==> src/rtl/uart_arb_pkg.sv <==
// uart_arb_pkg: shared FSM encoding, UART register map and timeout default for the bus arbiter
package uart_arb_pkg;
  typedef enum logic [1:0] {S_IDLE, S_WAIT, S_RESP} arb_state_t;
  localparam logic [2:0] UART_RHR = 3'd0;
  localparam logic [2:0] UART_THR = 3'd0;
  localparam logic [2:0] UART_IER = 3'd1;
  localparam logic [2:0] UART_ISR = 3'd2;
  localparam logic [2:0] UART_FCR = 3'd2;
  localparam logic [2:0] UART_LCR = 3'd3;
  localparam logic [2:0] UART_LSR = 3'd5;
  localparam int DEF_TIMEOUT_CYCLES = 16;
endpackage

==> src/rtl/uart_arb_rr.sv <==
// uart_arb_rr: two-way round-robin picker; the pointer favours the side not granted last
module uart_arb_rr (
  input  logic i_clk,
  input  logic i_rst_n,
  input  logic req0,
  input  logic req1,
  input  logic en,
  output logic valid,
  output logic sel
);
  logic prio;
  assign valid = req0 | req1;
  assign sel = (req0 & req1) ? prio : req1;
  always_ff @(posedge i_clk or negedge i_rst_n)
    if (!i_rst_n) prio <= 1'b0;
    else if (en && valid) prio <= ~sel;
endmodule

==> src/rtl/uart_bus_arbiter.sv <==
// uart_bus_arbiter: shares one UART register port between two requesters, one transaction at a time.
// Define UART_ARB_TIMEOUT_EN to force-complete a stalled WAIT after TIMEOUT_CYCLES with an error flag.
module uart_bus_arbiter
  import uart_arb_pkg::*;
#(
  parameter int TIMEOUT_CYCLES = DEF_TIMEOUT_CYCLES
) (
  input  logic       i_clk,
  input  logic       i_rst_n,
  input  logic       i_req0,
  input  logic       i_req1,
  input  logic       i_write0,
  input  logic       i_write1,
  input  logic [2:0] i_addr0,
  input  logic [2:0] i_addr1,
  input  logic [7:0] i_wdata0,
  input  logic [7:0] i_wdata1,
  output logic [7:0] o_rdata0,
  output logic [7:0] o_rdata1,
  output logic       o_dv0,
  output logic       o_dv1,
  output logic       o_err0,
  output logic       o_err1,
  output logic       o_uart_request,
  output logic       o_uart_write,
  output logic [2:0] o_uart_address,
  output logic [7:0] o_uart_data,
  input  logic [7:0] i_uart_data,
  input  logic       i_uart_data_DV
);
  arb_state_t state;
  logic gnt, rr_valid, rr_sel, timeout;
  logic [7:0] cap_data;
  uart_arb_rr u_rr (
    .i_clk   (i_clk),
    .i_rst_n (i_rst_n),
    .req0    (i_req0),
    .req1    (i_req1),
    .en      (state == S_IDLE),
    .valid   (rr_valid),
    .sel     (rr_sel)
  );
`ifdef UART_ARB_TIMEOUT_EN
  localparam int CW = $clog2(TIMEOUT_CYCLES + 1);
  localparam logic [CW-1:0] LAST = CW'(TIMEOUT_CYCLES - 1);
  logic [CW-1:0] cnt;
  always_ff @(posedge i_clk or negedge i_rst_n)
    if (!i_rst_n) cnt <= '0;
    else cnt <= (state == S_WAIT && !i_uart_data_DV && !timeout) ? cnt + 1'b1 : '0;
  assign timeout = state == S_WAIT && !i_uart_data_DV && cnt == LAST;
`else
  // WAIT never expires in this build; the comparison is constant false
  assign timeout = TIMEOUT_CYCLES < 0;
`endif
  assign cap_data = (o_uart_write || timeout) ? 8'h00 : i_uart_data;
  always_ff @(posedge i_clk or negedge i_rst_n) begin
    if (!i_rst_n) begin
      state          <= S_IDLE;
      gnt            <= 1'b0;
      o_uart_request <= 1'b0;
      o_uart_write   <= 1'b0;
      o_uart_address <= 3'd0;
      o_uart_data    <= 8'h00;
      o_rdata0       <= 8'h00;
      o_rdata1       <= 8'h00;
      o_dv0          <= 1'b0;
      o_dv1          <= 1'b0;
      o_err0         <= 1'b0;
      o_err1         <= 1'b0;
    end else begin
      o_uart_request <= 1'b0;
      o_dv0          <= 1'b0;
      o_dv1          <= 1'b0;
      case (state)
        S_IDLE: if (rr_valid) begin
          state          <= S_WAIT;
          gnt            <= rr_sel;
          o_uart_request <= 1'b1;
          o_uart_write   <= rr_sel ? i_write1 : i_write0;
          o_uart_address <= rr_sel ? i_addr1 : i_addr0;
          o_uart_data    <= rr_sel ? i_wdata1 : i_wdata0;
        end
        S_WAIT: if (i_uart_data_DV || timeout) begin
          state <= S_RESP;
          if (gnt) begin
            o_rdata1 <= cap_data;
            o_err1   <= timeout;
            o_dv1    <= 1'b1;
          end else begin
            o_rdata0 <= cap_data;
            o_err0   <= timeout;
            o_dv0    <= 1'b1;
          end
        end
        default: state <= S_IDLE;
      endcase
    end
  end
endmodule

==> config.mk <==
export PLATFORM = asap7
export DESIGN_NAME = uart_bus_arbiter
export DESIGN_NICKNAME = d
export VERILOG_FILES = /design/src/rtl/uart_arb_pkg.sv /design/src/rtl/uart_arb_rr.sv /design/src/rtl/uart_bus_arbiter.sv
export SDC_FILE = /design/constraint.sdc
export NUM_CORES = 1
export LEC_CHECK = 0
export ABC_AREA = 1
export ABC_CLOCK_PERIOD_IN_PS = 160
export BUFFER_PORTS_ARGS = -buffer_cell BUFx4_ASAP7_75t_R
export CAP_MARGIN = 20
export CORE_ASPECT_RATIO = 1.4
export CORE_UTILIZATION = 49
export CORNER = BC
export CTS_CLUSTER_DIAMETER = 30
export DETAILED_ROUTE_END_ITERATION = 12
export GPL_ROUTABILITY_DRIVEN = 0
export GPL_TIMING_DRIVEN = 0
export PLACE_DENSITY = 0.76
export RECOVER_POWER = 25
export SLEW_MARGIN = 20
export SYNTH_ARGS = -nofsm -noshare
export SYNTH_HDL_FRONTEND = slang
export SYNTH_SLANG_ARGS = --single-unit
==> constraint.sdc <==
# times in ps, capacitances in fF
create_clock -name i_clk -period 160 [get_ports i_clk]
set_input_delay 16 -clock i_clk [delete_from_list [all_inputs] [get_ports i_clk]]
set_output_delay 16 -clock i_clk [all_outputs]
set_load 2 [all_outputs]
==> asap7_excerpts/config.mk <==
# From asap7/config.mk (excerpt)
# The design's config.mk overrides what is set with ?=.
export DONT_USE_CELLS          = *x1p*_ASAP7* *xp*_ASAP7*
export DONT_USE_CELLS          += SDF* ICG*
export MIN_ROUTING_LAYER       ?= M2
export MIN_CLK_ROUTING_LAYER   ?= M4
export MAX_ROUTING_LAYER       ?= M7
==> asap7_excerpts/tech.lef <==
# From asap7/lef/asap7_tech_1x_201209.lef (excerpt)
LAYER M2
  TYPE ROUTING ;
  DIRECTION HORIZONTAL ;
  WIDTH 0.018 ;
  PITCH 0.045 0.036 ;
END M2
LAYER M3
  TYPE ROUTING ;
  DIRECTION VERTICAL ;
  PITCH 0.036 ;
  WIDTH 0.018 ;
END M3
LAYER M4
  TYPE ROUTING ;
  DIRECTION HORIZONTAL ;
  PITCH 0.048 ;
  WIDTH 0.024 ;
END M4
LAYER M5
  TYPE ROUTING ;
  DIRECTION VERTICAL ;
  PITCH 0.048 ;
  WIDTH 0.024 ;
END M5
LAYER M6
  TYPE ROUTING ;
  DIRECTION HORIZONTAL ;
  PITCH 0.064 ;
  WIDTH 0.032 ;
END M6
LAYER M7
  TYPE ROUTING ;
  DIRECTION VERTICAL ;
  PITCH 0.064 ;
  WIDTH 0.032 ;
  TYPE ROUTING ;
  DIRECTION VERTICAL ;
END M7
# From asap7/lef/asap7sc7p5t_28_R_1x_220121a.lef (excerpt)
SITE asap7sc7p5t
  CLASS CORE ;
  SIZE 0.054 BY 0.270 ;
END asap7sc7p5t
==> asap7_excerpts/setRC.tcl <==
# From asap7/setRC.tcl (excerpt)
# kohm/um and fF/um, for estimates until the routed wires are extracted.
set_layer_rc -layer M2 -resistance 4.62311E-02 -capacitance 1.84542E-01
set_layer_rc -layer M3 -resistance 3.63251E-02 -capacitance 1.53955E-01
set_layer_rc -layer M4 -resistance 2.03083E-02 -capacitance 1.89434E-01
set_layer_rc -layer M5 -resistance 1.93005E-02 -capacitance 1.71593E-01
set_layer_rc -layer M6 -resistance 1.18619E-02 -capacitance 1.76146E-01
set_layer_rc -layer M7 -resistance 1.25311E-02 -capacitance 1.47030E-01
set_wire_rc -signal -resistance 3.23151E-02 -capacitance 1.73323E-01
set_wire_rc -clock -resistance 5.13971E-02 -capacitance 1.44549E-01
==> asap7_excerpts/cells.lib <==
/* Excerpt of the cell library that the flow read, with its values unchanged. It holds, for a
   selection of cell families, the type with the most total area after synthesis of run 1. Some
   cells of the worst setup path after synthesis of run 1 are included. Delay tables are given for
   some arcs of that path, cut to the rows and columns near its slews and loads. Where several
   tables fit an arc's edges, the slowest sets its delay; tables that set no delay on this path are
   left out. The other tables are samples, cut to their first index points. Units and nominal
   conditions, the same in each file, are given once. Other cells, attributes and tables are
   omitted. */
/* asap7/lib/NLDM/asap7sc7p5t_AO_RVT_FF_nldm_211120.lib.gz */
library (asap7sc7p5t_AO_RVT_FF_nldm_211120) {
  delay_model : table_lookup;
  capacitive_load_unit (1,ff);
  leakage_power_unit : "1pW";
  time_unit : "1ps";
  voltage_unit : "1V";
  nom_temperature : 0;
  nom_voltage : 0.77;
  operating_conditions (PVT_0P77V_0C) {
    process : 1;
    temperature : 0;
    voltage : 0.77;
  }
  lu_table_template (delay_template_7x7_x1) {
    variable_1 : input_net_transition;
    variable_2 : total_output_net_capacitance;
  }
  power_lut_template (power_template_7x7_x1) {
    variable_1 : input_transition_time;
    variable_2 : total_output_net_capacitance;
  }
  cell (AOI21x1_ASAP7_75t_R) {
    area : 0.11664;
    leakage_power () {
      value : 80.7926;
    }
    pin (Y) {
      direction : output;
      function : "(!A1 * !B) + (!A2 * !B)";
      timing () {
        related_pin : "B";
        timing_sense : negative_unate;
        timing_type : combinational;
        when : "(A1 * !A2)";
        cell_fall (delay_template_7x7_x1) {
          index_1 ("20, 40");
          index_2 ("0.36, 0.72, 1.44");
          values ( \
            "6.92996, 8.177, 10.2935", \
            "8.7669, 10.3678, 13.1575" \
          );
        }
      }
      internal_power () {
        related_pin : "B";
        when : "(!A1 * !A2)";
        rise_power (power_template_7x7_x1) {
          index_1 ("5, 10, 20");
          index_2 ("0.36, 0.72, 1.44");
          values ( \
            "0.3248, 0.329582, 0.334552", \
            "0.319334, 0.321987, 0.326667", \
            "0.323579, 0.324528, 0.326231" \
          );
        }
      }
    }
    pin (A1) {
      direction : input;
      capacitance : 1.23979;
    }
    pin (A2) {
      direction : input;
      capacitance : 1.08977;
    }
    pin (B) {
      direction : input;
      capacitance : 1.24162;
    }
  }
}
/* asap7/lib/NLDM/asap7sc7p5t_INVBUF_RVT_FF_nldm_220122.lib.gz */
library (asap7sc7p5t_INVBUF_RVT_FF_nldm_211120) {
  lu_table_template (delay_template_7x7_x1) {
    variable_1 : input_net_transition;
    variable_2 : total_output_net_capacitance;
  }
  cell (BUFx12f_ASAP7_75t_R) {
    area : 0.26244;
    pin (Y) {
      direction : output;
      function : "A";
      timing () {
        related_pin : "A";
        timing_sense : positive_unate;
        timing_type : combinational;
        cell_rise (delay_template_7x7_x1) {
          index_1 ("5, 10, 20");
          index_2 ("5.76, 11.52");
          values ( \
            "11.7695, 13.6289", \
            "13.2901, 15.1454", \
            "15.7783, 17.655" \
          );
        }
      }
    }
    pin (A) {
      direction : input;
      capacitance : 2.60175;
    }
  }
  cell (BUFx6f_ASAP7_75t_R) {
    area : 0.1458;
    pin (Y) {
      direction : output;
      function : "A";
      timing () {
        related_pin : "A";
        timing_sense : positive_unate;
        timing_type : combinational;
        cell_fall (delay_template_7x7_x1) {
          index_1 ("10, 20, 40");
          index_2 ("11.52, 23.04");
          values ( \
            "17.745, 22.5971", \
            "20.795, 25.6444", \
            "25.426, 30.38" \
          );
        }
      }
    }
    pin (A) {
      direction : input;
      capacitance : 1.33316;
    }
  }
  cell (INVx1_ASAP7_75t_R) {
    area : 0.04374;
    leakage_power () {
      value : 32.6162;
    }
    pin (Y) {
      direction : output;
      function : "!A";
    }
    pin (A) {
      direction : input;
      capacitance : 0.683716;
    }
  }
  cell (INVx5_ASAP7_75t_R) {
    area : 0.10206;
    pin (Y) {
      direction : output;
      function : "!A";
      timing () {
        related_pin : "A";
        timing_sense : negative_unate;
        timing_type : combinational;
        cell_rise (delay_template_7x7_x1) {
          index_1 ("5, 10, 20, 40");
          index_2 ("2.88, 5.76, 11.52, 23.04");
          values ( \
            "4.66341, 6.25112, 9.39835, 15.57", \
            "5.95016, 7.91316, 11.0604, 17.2807", \
            "7.76345, 10.3755, 14.3689, 20.7439", \
            "10.2751, 13.7184, 19.1328, 27.262" \
          );
        }
      }
    }
    pin (A) {
      direction : input;
      capacitance : 3.22842;
    }
  }
}
/* asap7/lib/NLDM/asap7sc7p5t_SIMPLE_RVT_FF_nldm_211120.lib.gz */
library (asap7sc7p5t_SIMPLE_RVT_FF_nldm_250407) {
  lu_table_template (delay_template_7x7) {
    variable_1 : input_net_transition;
    variable_2 : total_output_net_capacitance;
  }
  cell (NAND2x1_ASAP7_75t_R) {
    area : 0.08748;
    pin (Y) {
      direction : output;
      function : "(!A) + (!B)";
      timing () {
        related_pin : "A";
        timing_sense : negative_unate;
        timing_type : combinational;
        cell_rise (delay_template_7x7) {
          index_1 ("20, 40");
          index_2 ("0.72, 1.44, 2.88");
          values ( \
            "12.2943, 14.6909, 18.764", \
            "16.4925, 19.5726, 24.8797" \
          );
        }
      }
    }
    pin (A) {
      direction : input;
      capacitance : 1.07898;
    }
    pin (B) {
      direction : input;
      capacitance : 1.08055;
    }
  }
  cell (NAND2x2_ASAP7_75t_R) {
    area : 0.1458;
    cell_leakage_power : 146.047;
    leakage_power () {
      value : 146.047;
    }
    pin (Y) {
      direction : output;
      function : "(!A) + (!B)";
      timing () {
        related_pin : "A";
        timing_sense : negative_unate;
        timing_type : combinational;
        cell_rise (delay_template_7x7) {
          index_1 ("5, 10, 20");
          index_2 ("1.44, 2.88, 5.76");
          values ( \
            "7.70223, 9.71987, 13.6363", \
            "9.34862, 11.3785, 15.3199", \
            "12.2252, 14.6549, 18.7669" \
          );
        }
      }
    }
    pin (A) {
      direction : input;
      capacitance : 2.09909;
    }
    pin (B) {
      direction : input;
      capacitance : 2.22176;
    }
  }
  cell (NOR3x1_ASAP7_75t_R) {
    area : 0.16038;
    cell_leakage_power : 48.4867;
    leakage_power () {
      value : 48.4867;
    }
    pin (Y) {
      direction : output;
      function : "(!A * !B * !C)";
    }
    pin (A) {
      direction : input;
      capacitance : 1.43523;
    }
    pin (B) {
      direction : input;
      capacitance : 1.39649;
    }
    pin (C) {
      direction : input;
      capacitance : 1.3572;
    }
  }
}
/* asap7/lib/NLDM/asap7sc7p5t_SEQ_RVT_FF_nldm_220123.lib */
library (asap7sc7p5t_SEQ_RVT_FF_nldm_220123) {
  lu_table_template (delay_template_7x7) {
    variable_1 : input_net_transition;
    variable_2 : total_output_net_capacitance;
  }
  power_lut_template (passive_power_template_7x1) {
    variable_1 : input_transition_time;
  }
  cell (DFFASRHQNx1_ASAP7_75t_R) {
    area : 0.37908;
    leakage_power () {
      value : 190.671;
    }
    pin (QN) {
      direction : output;
      function : "IQN";
      timing () {
        related_pin : "CLK";
        timing_sense : non_unate;
        timing_type : rising_edge;
        cell_fall (delay_template_7x7) {
          index_1 ("5, 10");
          index_2 ("2.88, 5.76");
          values ( \
            "46.7566, 56.3899", \
            "48.2945, 57.9249" \
          );
        }
      }
    }
    pin (CLK) {
      direction : input;
      capacitance : 0.503152;
      internal_power () {
        when : "(!D * !RESETN * !SETN * !QN)";
        rise_power (passive_power_template_7x1) {
          index_1 ("5, 10");
          values ( \
            "0.3345, 0.32966" \
          );
        }
      }
    }
    pin (D) {
      direction : input;
      capacitance : 0.623429;
    }
    pin (RESETN) {
      direction : input;
      capacitance : 0.802909;
    }
    pin (SETN) {
      direction : input;
      capacitance : 1.16446;
    }
    ff (IQN,IQNN) {
      clear : "!SETN";
      clocked_on : "CLK";
      next_state : "!D";
      preset : "!RESETN";
    }
  }
}
== Yosys cells after proc, flatten, opt, wreduce, memory -nomap -nowiden ==
Cells that the tools add are included.

* Input bits: 37
* Register bits: 35
* Logic and storage cells: 40

* Multiplexer cells: 16
* Bitwise operators: 4
* Reduce and logical (&&, ||, !) cells: 6
* Eq/ne operators: 3

{| class="wikitable"
|+ Operator list
! kind !! number
|-
| 2-to-1 mux 8 bit || 2
|-
| 2-to-1 mux 1 bit || 10
|-
| AND reduction 3 bit || 2
|-
| 2-to-1 mux 2 bit || 2
|-
| inequality test 2 bit, second input constant || 2
|-
| one-hot mux 2 bit (2 select lines) || 1
|-
| AND reduction 2 bit || 2
|-
| 2-to-1 mux 3 bit || 1
|-
| equality test 2 x 1 -> 1 bit, second input constant || 1
|-
| zero test 2 bit || 1
|-
| inverter 1 bit || 2
|-
| bitwise AND 1 bit || 1
|-
| logical AND 1 bit || 1
|-
| bitwise OR 1 bit || 1
|}

== Logic depth before layout (Yosys ltp) ==
Gate-level depths: netlist of run 1.

* Depth after elaboration: 3
* Depth in mapped cells: 8
* Depth with buffers taken out: 5

== Modules after synthesis ==
Synthesis of run 1 repeated with hierarchy kept, for this count alone.

* Cell total of the unflattened synthesis: 207
* Area, all modules: 30.603 µm²

{| class="wikitable"
|+ Modules (own cells, without submodules)
! module !! cells each !! instances !! area an instance (µm²) !! sequential area each (µm²)
|-
| uart_bus_arbiter || 198 || 1 || 29.524 || 12.889
|-
| uart_arb_rr || 9 || 1 || 1.079 || 0.379
|}

== Least setup slack after synthesis of run 1 ==
Ideal clock, no wire load.

* Path kind: register -> register
* Start point: reg state[0]
* End point: reg o_uart_write
* Data required time: 145.1 ps
* Path buffers: 2
* Data arrival time: 142.5 ps
* Cell stages (with the launch flop): 8
* Setup slack: 2.6 ps
* Library setup time: 14.9 ps
* Path through: DFFASRHQNx1 NAND2x1 AOI21x1 BUFx6f INVx5 BUFx12f NAND2x1 NAND2x2

* Word-level cells in the longest chain between the ends: 2

{| class="wikitable"
|+ RTL lines
! item !! RTL line !! source
|-
| from (decl) || uart_bus_arbiter.sv:31 || <nowiki>arb_state_t state;</nowiki>
|-
| from (signal assigned) || uart_bus_arbiter.sv:58 || <nowiki>state <= S_IDLE;</nowiki>
|-
| from (signal assigned) || uart_bus_arbiter.sv:76 || <nowiki>state <= S_WAIT;</nowiki>
|-
| from (signal assigned) || uart_bus_arbiter.sv:84 || <nowiki>state <= S_RESP;</nowiki>
|-
| zero test 2 bit || uart_bus_arbiter.sv:74 || <nowiki>case (state)</nowiki>
|-
| AND reduction 2 bit (no source line) || - ||
|-
| to (signal assigned) || uart_bus_arbiter.sv:79 || <nowiki>o_uart_write <= rr_sel ? i_write1 : i_write0;</nowiki>
|-
| to (decl) || uart_bus_arbiter.sv:25 || <nowiki>output logic o_uart_write,</nowiki>
|}

No other way between the ends.
A chain may end at the register's enable or synchronous reset.

== Final worst setup path of run 1 ==
* Start point: reg state[0]
* End point: reg o_uart_data[6]

* Word-level cells in the longest chain between the ends: 2

{| class="wikitable"
|+ RTL lines
! item !! RTL line !! source
|-
| zero test 2 bit || uart_bus_arbiter.sv:74 ||
|-
| AND reduction 2 bit (no source line) || - ||
|-
| to (signal assigned) || uart_bus_arbiter.sv:81 || <nowiki>o_uart_data <= rr_sel ? i_wdata1 : i_wdata0;</nowiki>
|-
| to (decl) || uart_bus_arbiter.sv:27 || <nowiki>output logic [7:0] o_uart_data,</nowiki>
|}

No other way between the ends.

== Cells and area after synthesis of run 1, for the excerpt's cell types ==
{| class="wikitable"
|+ Instances and area
! cell !! number !! total area (µm²)
|-
| DFFASRHQNx1 || 35 || 13.268
|-
| AOI21x1 || 29 || 3.383
|-
| NOR3x1 || 16 || 2.566
|-
| INVx1 || 58 || 2.537
|-
| NAND2x2 || 11 || 1.604
|-
| NAND2x1 || 18 || 1.575
|-
| BUFx12f || 3 || 0.787
|-
| BUFx6f || 3 || 0.437
|-
| INVx5 || 1 || 0.102
|-
| types not in the excerpt (16) || 72 || 7.611
|-
| all cells || 246 || 33.869
|}

== Cell delays on the worst setup path before layout of run 1 ==
Ideal clock, no wire load.

* Path kind: register -> register
* Launch clock arrival: 0.0 ps

{| class="wikitable"
|+ Arc by arc
! cell !! timing arc !! edges !! input transition (ps) !! load (fF) !! arc delay (ps)
|-
| DFFASRHQNx1 || CLK to QN || rise to fall || 0.0 || 3.84 || 48.4
|-
| NAND2x1 || A to Y || fall to rise || 31.4 || 2.29 || 20.3
|-
| AOI21x1 || B to Y || rise to fall || 23.8 || 1.33 || 10.5
|-
| BUFx6f || A to Y || fall to fall || 13.0 || 14.09 || 19.7
|-
| INVx5 || A to Y || fall to rise || 15.5 || 5.84 || 9.3
|-
| BUFx12f || A to Y || rise to rise || 11.3 || 11.47 || 15.5
|-
| NAND2x1 || B to Y || rise to fall || 10.4 || 2.04 || 9.4
|-
| NAND2x2 || A to Y || fall to rise || 14.5 || 0.62 || 9.4
|}

* Data arrival time: 142.5 ps
* Data required time: 145.1 ps
* Setup slack: 2.6 ps

==> results.json, run 1 <==
{
  "post-route-drc-count": 0,
  "first_global_vias": 2423,
  "required_ps": 185,
  "power.density_nw_per_um2": 48400,
  "via_per_inst": 5.23,
  "wl_m2_um": 197,
  "floorplan.rows": 36,
  "timing.final.ws_setup_ps": 4.85,
  "drv_cap": 0,
  "grt_pass1_wl_mm": 1.02,
  "critPathMaxStageDelay_ps": 50,
  "hpwl_um": 489,
  "slew_headroom": 0.676,
  "final_net_count": 407,
  "ys_ff_latch": 35,
  "post-place-ws_ps": -7.26,
  "fmax_ghz": 6.45,
  "ant_nets": 0,
  "hold_path.class": "input port to register",
  "postCtsResizedCells": 0,
  "cts_tree": "done",
  "synthesis.area_um2": 33.9,
  "worst-path-buf-inv": 3,
  "initial_core_util": 0.500,
  "critPathArrivalTime_ps": 180,
  "wl_m3_um": 307,
  "power_mw": 2.24,
  "final.setup_skew_ps": 3.37,
  "finalSetupViolations": 0,
  "die_x_um": 9.03,
  "outcome": "completed",
  "synth_area_leaders": "DFFASRHQNx1, AOI21x1, NOR3x1",
  "period_share": 0.970,
  "syn_inst": 246,
  "dr.pass1.iters": 2,
  "p_leak_nw": 22.0,
  "clk_latency_ps": 37,
  "yosysSeqAreaShare": 0.392,
  "finalCriticalPeriod_ps": 155,
  "htree_levels": 2,
  "cts_buffers": 5,
  "ys_types": 25,
  "fp.dieArea_um2": 107,
  "crit_path_frequent_cell": "NAND2x1",
  "core_um2": 67.7,
  "synth_area_leader_cell": "DFFASRHQNx1",
  "grt_use_total": 0.0757,
  "path_cells": "NAND2x1 > AOI21x1 > BUFx6f > INVx5 > BUFx12f > NAND2x1 > NAND2x2",
  "crit_path_top_delay_cell": "DFFASRHQNx1",
  "synth_top_area_frac": 0.392,
  "rsz0062_at_grt": "yes",
  "wl_per_cell_um": 1.36,
  "grt_overflow_total": 0,
  "finish.utilization": 0.684,
  "drive_gt1_frac": 0.356,
  "peakVddDrop_v": 0.00974,
  "syn_area_per_cell_um2": 0.138,
  "regArea_um2": 13.3,
  "clk_pin_slew_ps": 23,
  "die_y_um": 11.8,
  "drtIter0Drc": 6,
  "finalHoldViolCount": 0,
  "vias": 2315,
  "num_antenna_cells": 0,
  "tightest_slew_ps": 104,
  "start_kind": "register",
  "port_buffers": 66,
  "grt_max_degree": 29,
  "fill_cells": 390,
  "multiInputGateArea_um2": 15.5,
  "area_delta_synth_final_pct": 36.8,
  "endpoint_kind": "register",
  "ys_warn_count": 1,
  "cts.sinks": 35,
  "pin_count": 70,
  "wirelength_um": 604,
  "drv_slew": 0,
  "path_delay_family": "flip-flops",
  "crit_type": "register to register",
  "clockBufferDepth": 2,
  "root_buffer": "BUFx2",
  "routed-wl-m4_um": 72,
  "worstPathMaxFanout": 10
}
[metrics by stage]
step | setup TNS, ps | std cells | hold slack, ps | cell area, um2
global route | -1.94 | 443 | 4.80 | 46.3
finish | 0 | 443 | 5.88 | 46.3
detailed placement | -55.1 | 419 | 28.9 | 44.2
global placement | -36.7 | 419 | 29.5 | 44.2
floorplan | 0 | 281 | -0.903 | 35.4
CTS | -0.201 | 437 | 0.0563 | 45.9
[cell type report]
class | count | share of cell area
inverters | 62 | 0.0617
tie cells | 37 | 0.0349
well taps | 72 | 0.0453
multi-input cells | 130 | 0.335
repair buffers | 82 | 0.175
flip-flops and latches | 35 | 0.286
clock buffers | 8 | 0.0160
plain buffers | 17 | 0.0459
[worst register-to-register path: stages, from the launching register on]
cell and delay (ps):
DFFASRHQNx1 50, NAND2x1 19, AOI21x1 11, BUFx6f 17, INVx5 9, BUFx12f 16, NAND2x1 13, NAND2x2 10
[layer usage]
metal / track usage / share of wire / up-vias
M2: 0.147 / 0.33 / 1212
M7: 0 / 0 / -
M5: 0.0262 / 0.045 / 0
M1: - / - / 952
M6: 0 / 0 / 0
M3: 0.160 / 0.51 / 120
M4: 0.0381 / 0.12 / 31
[path summary, 6_finish.rpt]
check | from | to | slack (ps) | cells past startpoint
worst min register to register | o_rdata0[5] | o_rdata0[5] | 49 | 3
max in group asynchronous | i_rst_n | o_rdata0[0] | 95 | 4
worst max-delay path | state[0] | o_uart_data[6] | 5 | 7
worst max register to register | state[0] | o_uart_data[6] | 5 | 7
worst min-delay path | i_addr0[1] | o_uart_address[1] | 6 | 5
min in group asynchronous | i_rst_n | o_rdata1[4] | 14 | 3
[what timing repair did]
item | 4_1_cts | 5_1_grt
endpoints found under the hold margin | 38 | 1
setup buffers | 6 | 5
pin swaps | 2 | 1
setup endpoints to repair | 15 | 10
hold buffers | 4 | 1
[layout by cell type, fill, tap and decap left out, types with 12 or more instances in the layout]
cell         count
AOI211x1        12
NOR2x1          19
INVx1           58
AOI21x1         29
DFFASRHQNx1     35
NOR3x1          16
BUFx3           14
BUFx2           19
NAND2x1         18
BUFx4           65
OAI21x1         13
TIEHIx1         35
[cell usage after synthesis]
cell / n
NOR2x1: 19
AO21x2: 1
AND2x2: 8
AO21x1: 1
INVx3: 1
BUFx6f: 3
DFFASRHQNx1: 35
INVx5: 1
BUFx2: 6
NOR2x2: 1
BUFx4f: 1
INVx4: 1
OAI21x1: 13
TIELOx1: 1
BUFx12f: 3
AND3x1: 1
NAND2x2: 11
AOI21x1: 29
BUFx3: 4
INVx1: 58
NAND2x1: 18
NOR3x1: 16
TIEHIx1: 1
AOI211x1: 12
INVx2: 1
[sequential cells by signal (all words and copies together) (netlist names)]
| signal | cells |
|---|---|
| o_rdata0 | 8 |
| o_rdata1 | 8 |
| o_uart_data | 8 |
| o_uart_address | 3 |
| state | 2 |
| gnt | 1 |
| o_dv0 | 1 |
| o_dv1 | 1 |
| o_uart_request | 1 |
| o_uart_write | 1 |
| u_rr.prio | 1 |
[power breakdown]
group	internal, mW	switching (mW)	leakage (nW)
Combinational	0.647	0.768	17.4
Clock	0.0999	0.107	0.533
Sequential	0.560	0.0600	4.07
[kinds of logic after synthesis]
logic type,after synthesis,synth area share
buffers and inverters,79,0.147
AND/OR/NAND/NOR,74,0.246
flip-flops,35,0.392
other,2,0.00258
AO/OA/AOI/OAI,56,0.212
Note: power is estimated with default switching activity, not from simulation.
==> run 2, diff against run 1 <==
Settings changed: ABC_CLOCK_PERIOD_IN_PS 160 to 170, CORE_UTILIZATION 49 to 54, PLACE_DENSITY 0.76 to 0.79, SETUP_SLACK_MARGIN set to 20.0.
Clock period 160 ps to 170 ps, I/O delays scaled along.
==> results.json, run 2 (synthesis results as in run 1) <==
{
  "outcome": "completed",
  "critPathArrivalTime_ps": 179,
  "finalSetupViolations": 0,
  "hold_depth": 5,
  "p_seq_frac": 0.266,
  "hpwl_um": 486,
  "first_global_vias": 2393,
  "die_x_um": 8.69,
  "clk_pin_slew_ps": 24,
  "start_kind": "register",
  "clk_latency_ps": 38,
  "fill_cells": 324,
  "num_antenna_cells": 0,
  "floorplan.rows": 34,
  "holdWs_ps": 4.50,
  "core_um2": 61.0,
  "p_switching_mw": 0.920,
  "clockBufferDepth": 2,
  "tightest_slew_ps": 95.0,
  "pwr-share-clk": 0.091,
  "dr.pass1.iters": 2,
  "ant_nets": 0,
  "port_buffers": 66,
  "setup_tns_ps": 0,
  "post-route-drc-count": 0,
  "grt_pass1_wl_mm": 1.04,
  "wl_per_cell_um": 1.40,
  "dpl_cell_area_um2": 44.6,
  "fp.dieArea_um2": 98.8,
  "hold_path.class": "input port to register",
  "fmax_ghz": 6.49,
  "pin_count": 70,
  "finalInstanceArea_um2": 47.4,
  "drv_slew": 0,
  "root_buffer": "BUFx2",
  "final_net_count": 410,
  "power.density_nw_per_um2": 46300,
  "grt_max_degree": 28,
  "initial_core_util": 0.555,
  "vias": 2397,
  "cts.sinks": 35,
  "area_delta_synth_final_pct": 39.9,
  "r2r_slack_ps": 16,
  "peakVddDrop_v": 0.00997,
  "rsz0062_at_grt": "yes",
  "htree_levels": 2,
  "final.setup_skew_ps": 3.40,
  "drv_cap": 0,
  "cts_tree": "done",
  "finalCriticalPeriod_ps": 154,
  "p_comb_frac": 0.643,
  "rr_worst_depth": 7,
  "drive_gt1_frac": 0.382,
  "final_cell_mix": "BUFx4, INVx1, DFFASRHQNx1, TIEHIx1, AOI21x1",
  "finalHoldViolCount": 0,
  "wirelength_um": 617,
  "sw_frac_of_total": 0.420,
  "endpoint_kind": "register",
  "required_ps": 195,
  "cts_buffers": 5,
  "place_inst": 415,
  "via_per_inst": 5.42,
  "layout_commonest_cell": "BUFx4",
  "grt_use_total": 0.0827,
  "final_cell_count_no_fill": 442,
  "reg.largest.list": "o_rdata0 x8, o_rdata1 x8, o_uart_data x8",
  "grt_overflow_total": 0,
  "drtIter0Drc": 19,
  "slew_headroom": 0.703,
  "crit_type": "register to register",
  "period_share": 0.906,
  "worstPathMaxFanout": 5,
  "die_y_um": 11.4,
  "p_leak_nw": 23.5,
  "finish.utilization": 0.777,
  "p_int_mw": 1.27
}
## run 2: cell types whose count changed in the layout (fill, tap and decap cells not counted), sizes merged
cell  previous run  this run
BUF            107       110
## run 2: power groups by stage
stage	Clock (mW)	Combinational, mW	Sequential (mW)
6_report	0.200	1.41	0.583
5_1_grt	0.212	1.47	0.590
4_1_cts	0.203	1.41	0.584
3_5_place_dp	0	1.29	0.607
3_3_place_gp	0	1.28	0.605
2_1_floorplan	0	0.947	0.599
## run 2: path summary, 6_finish.rpt
path,endpoint,startpoint
worst max-delay path,o_uart_data[7],state[1]
worst min-delay path,o_uart_data[0],i_wdata0[0]
worst max register to register,o_uart_data[7],state[1]
worst min register to register,o_uart_address[2],o_uart_address[2]
max in group asynchronous,o_rdata1[3],i_rst_n
min in group asynchronous,o_uart_data[1],i_rst_n
## run 2: per-layer routing
| metal | vias to the layer above | share of wire | wire, um | global-route usage |
|---|---|---|---|---|
| M4 | 37 | 0.099 | 61 | 0.0326 |
| M5 | 0 | 0.053 | 33 | 0.0345 |
| M2 | 1276 | 0.31 | 193 | 0.158 |
| M3 | 126 | 0.53 | 328 | 0.179 |
| M1 | 958 | - | - | - |
| M7 | - | 0 | 0 | 0 |
| M6 | 0 | 0 | 0 | 0 |
## run 2: final cells by class
cell class	count	area, um2	area share
tie cells	37	1.62	0.0342
repair buffers	85	8.65	0.182
well taps	68	1.98	0.0418
inverters	62	2.87	0.0606
clock buffers	8	0.787	0.0166
multi-input cells	130	16.0	0.338
plain buffers	17	2.22	0.0468
flip-flops and latches	35	13.3	0.280
## run 2: worst max-delay path: stages, from the launching register on
cell and delay, ps:
DFFASRHQNx1 53, NAND2x1 18, AOI21x1 11, BUFx6f 17, INVx6 8, BUFx12f 14
NAND2x2 8, NAND2x2 7
## run 2: per-stage QoR
| step | worst slack [ps] | power [mW] |
|---|---|---|
| floorplan | 15.8 | 1.55 |
| global placement | 7.05 | 1.88 |
| detailed placement | 4.62 | 1.89 |
| CTS | 15.0 | 2.20 |
| global route | 12.0 | 2.27 |
| finish | 16.0 | 2.19 |
## run 2: repair_timing
item                                   4_1_cts  5_1_grt
cloned                                       2        0
setup endpoints to repair                   21       21
endpoints found under the hold margin       37        1
gates resized for setup                      9        1
pin swaps                                    2        2
hold buffers                                 4        1
setup buffers                               10        2
==> run 3, diff against run 2 <==
Settings changed: CORE_UTILIZATION 54 to 53, SYNTH_HIERARCHICAL set to 1, SYNTH_MINIMUM_KEEP_SIZE set to 0.
==> results.json, run 3 <==
{
  "rsz0062_at_grt": "no",
  "post-route-drc-count": 0,
  "endpoint_kind": "register",
  "layout_commonest_cell": "BUFx4",
  "setup_tns_ps": 0,
  "ys.flop_type": "DFFASRHQNx1",
  "rr_worst_depth": 6,
  "first_global_vias": 2209,
  "initial_core_util": 0.539,
  "synth_area_leaders": "DFFASRHQNx1, AOI21x1, NOR3x1",
  "die_x_um": 8.42,
  "core_um2": 56.8,
  "clockBufferDepth": 2,
  "syn_area_per_cell_um2": 0.148,
  "outcome": "completed",
  "synthArstFlopShare": 1.00,
  "clk_pin_slew_ps": 24,
  "critPathArrivalTime_ps": 171,
  "holdWs_ps": 3.19,
  "m4_usage": 0.0539,
  "required_ps": 195,
  "p_switching_mw": 0.842,
  "place_inst": 374,
  "multiInputGateArea_um2": 14.0,
  "synthesis.area_um2": 30.6,
  "grt_overflow_total": 0,
  "crit_type": "register to register",
  "synth.top_cells.by_count": "DFFASRHQNx1, INVx1, AOI21x1, AND2x2",
  "endpoint": "o_rdata0[3]",
  "drtIter0Drc": 4,
  "yosysMostFrequentCell": "DFFASRHQNx1",
  "floorplan.rows": 33,
  "grt_pass1_wl_um": 980,
  "num_antenna_cells": 0,
  "fp.dieArea_um2": 92.6,
  "syn_inst": 207,
  "crit_path_top_delay_cell": "DFFASRHQNx1",
  "cp-startpoint": "state[0]",
  "p_comb_frac": 0.623,
  "tightest_slew_ps": 94.7,
  "finalInstanceArea_um2": 44.3,
  "regArea_um2": 13.3,
  "ant_nets": 0,
  "slew_headroom": 0.704,
  "cts_buffers": 5,
  "wl_per_cell_um": 1.37,
  "r2r_start": "state[0]",
  "p_int_mw": 1.22,
  "p_leak_nw": 22.7,
  "pin_count": 70,
  "hpwl_um": 443,
  "drv_cap": 0,
  "ys_warn_count": 33,
  "drv_slew": 0,
  "finalHoldViolCount": 0,
  "via_per_inst": 5.13,
  "port_buffers": 67,
  "cp_num_cells": 6,
  "drive_gt1_frac": 0.451,
  "crit_path_frequent_cell": "NOR2x2",
  "fill_cells": 280,
  "final_cell_mix": "BUFx4, DFFASRHQNx1, TIEHIx1",
  "vias": 2115,
  "pwr-share-clk": 0.095,
  "yosysSeqAreaShare": 0.434,
  "path_delay_family": "flip-flops",
  "r2r_end": "o_rdata0[3]",
  "start_kind": "register",
  "fmax_ghz": 6.83,
  "p_seq_frac": 0.281,
  "grt_use_total": 0.0836,
  "die_y_um": 11.0,
  "sw_frac_of_total": 0.408,
  "final_net_count": 382,
  "grt_use_m3": 0.176,
  "grt_max_degree": 30,
  "critPathMaxStageDelay_ps": 58,
  "dr.pass1.iters": 2,
  "synth_top_area_frac": 0.434,
  "ys_types": 21,
  "post-place-ws_ps": 5.81,
  "htree_levels": 2,
  "path_cells": "INVx4 > NAND2x2 > NOR2x2 > BUFx12f > AOI21x1 > NOR2x2",
  "area_delta_synth_final_pct": 44.7,
  "hold_path.class": "input port to register",
  "power.density_nw_per_um2": 46600,
  "finalCriticalPeriod_ps": 146,
  "worst-path-buf-inv": 2,
  "timing.final.ws_setup_ps": 23.6,
  "finalSetupViolations": 0,
  "final.setup_skew_ps": 3.37,
  "m2_usage": 0.152,
  "busiest_layer": "M3",
  "cts.sinks": 35,
  "cts_tree": "done",
  "synth_area_leader_cell": "DFFASRHQNx1",
  "root_buffer": "BUFx2",
  "reg.largest.list": "o_rdata0 x8, o_rdata1 x8, o_uart_data x8",
  "worstPathMaxFanout": 10,
  "peakVddDrop_v": 0.00892,
  "r2r_slack_ps": 24,
  "clk_latency_ps": 38,
  "ys_ff_latch": 35,
  "dpl_cell_area_um2": 40.9,
  "final_cell_count_no_fill": 412,
  "wirelength_um": 566,
  "period_share": 0.861
}
## run 3: cell count changes after synthesis, sizes merged
cell | previous run | this run
AND2 | 8 | 21
AO21 | 2 | 0
AOI211 | 12 | 0
BUF | 17 | 12
INV | 62 | 37
NAND2 | 29 | 16
NAND3 | 0 | 1
NOR2 | 20 | 19
OAI21 | 13 | 16
OR2 | 0 | 1
TIEHI | 1 | 2
## run 3: power groups by stage
stage                     registers, mW  clock network [mW]  logic, mW
final                             0.581               0.197       1.29
after CTS                         0.581               0.197       1.29
after global routing              0.588               0.207       1.35
after floorplan                   0.597                   0      0.859
after detailed placement          0.604                   0       1.19
after global placement            0.602                   0       1.18
## run 3: kinds of logic (layout without fill, tap and decap cells)
| kind of cell | after synthesis | in the layout | synth area share |
|---|---|---|---|
| AND/OR/NAND/NOR | 75 | 75 | 0.285 |
| buffers and inverters | 49 | 154 | 0.106 |
| other | 3 | 37 | 0.00429 |
| flip-flops | 35 | 35 | 0.434 |
| AO/OA/AOI/OAI | 45 | 45 | 0.172 |
## run 3: area by class of cell
class / instances / area share
buffer: 12 / 0.0388
clock buffer: 8 / 0.0168
inverter: 37 / 0.0388
multi-input combinational: 120 / 0.315
sequential: 35 / 0.300
tap: 66 / 0.0434
tie: 37 / 0.0365
timing repair buffer: 97 / 0.211
## run 3: how the worst min path moves through the flow
stage / cells after the start / slack (ps) / to / startpoint
after floorplan: 0 / 0.1 / gnt / i_rst_n
after detailed placement: 1 / 30 / o_rdata0[3] / i_rst_n
after CTS: 3 / 0.05 / state[0] / i_uart_data_DV
after global routing: 4 / 2 / u_rr/prio / i_req0
final: 4 / 3 / u_rr/prio / i_req0
after global placement: 1 / 31 / o_rdata0[2] / i_rst_n
## run 3: worst register-to-register path, delay by kind of cell (launching register included)
kind / cells / stage delay (ps)
AO/OA/AOI/OAI: 1 / 13
buffers and inverters: 2 / 31
AND/OR/NAND/NOR: 3 / 32
flip-flops: 1 / 58
## run 3: per-stage QoR
step	util	total power, mW
3_5_place_dp	0.720	1.80
2_1_floorplan	-	1.46
4_1_cts	0.777	2.06
5_1_grt	0.780	2.14
6_report	0.780	2.06
3_3_place_gp	0.720	1.79
## run 3: metal layers
metal,up-vias,routed length (um)
M1,869,-
M2,1105,175
M3,110,296
M4,31,72
M5,0,21
M6,0,0
M7,-,0
## run 3: repair_timing
item	in CTS	in global routing
hold endpoints to repair	49	1
setup buffers	11	0
pin swaps	3	0
endpoints found under the setup margin	24	8
resized for setup	4	2
hold buffers	18	1
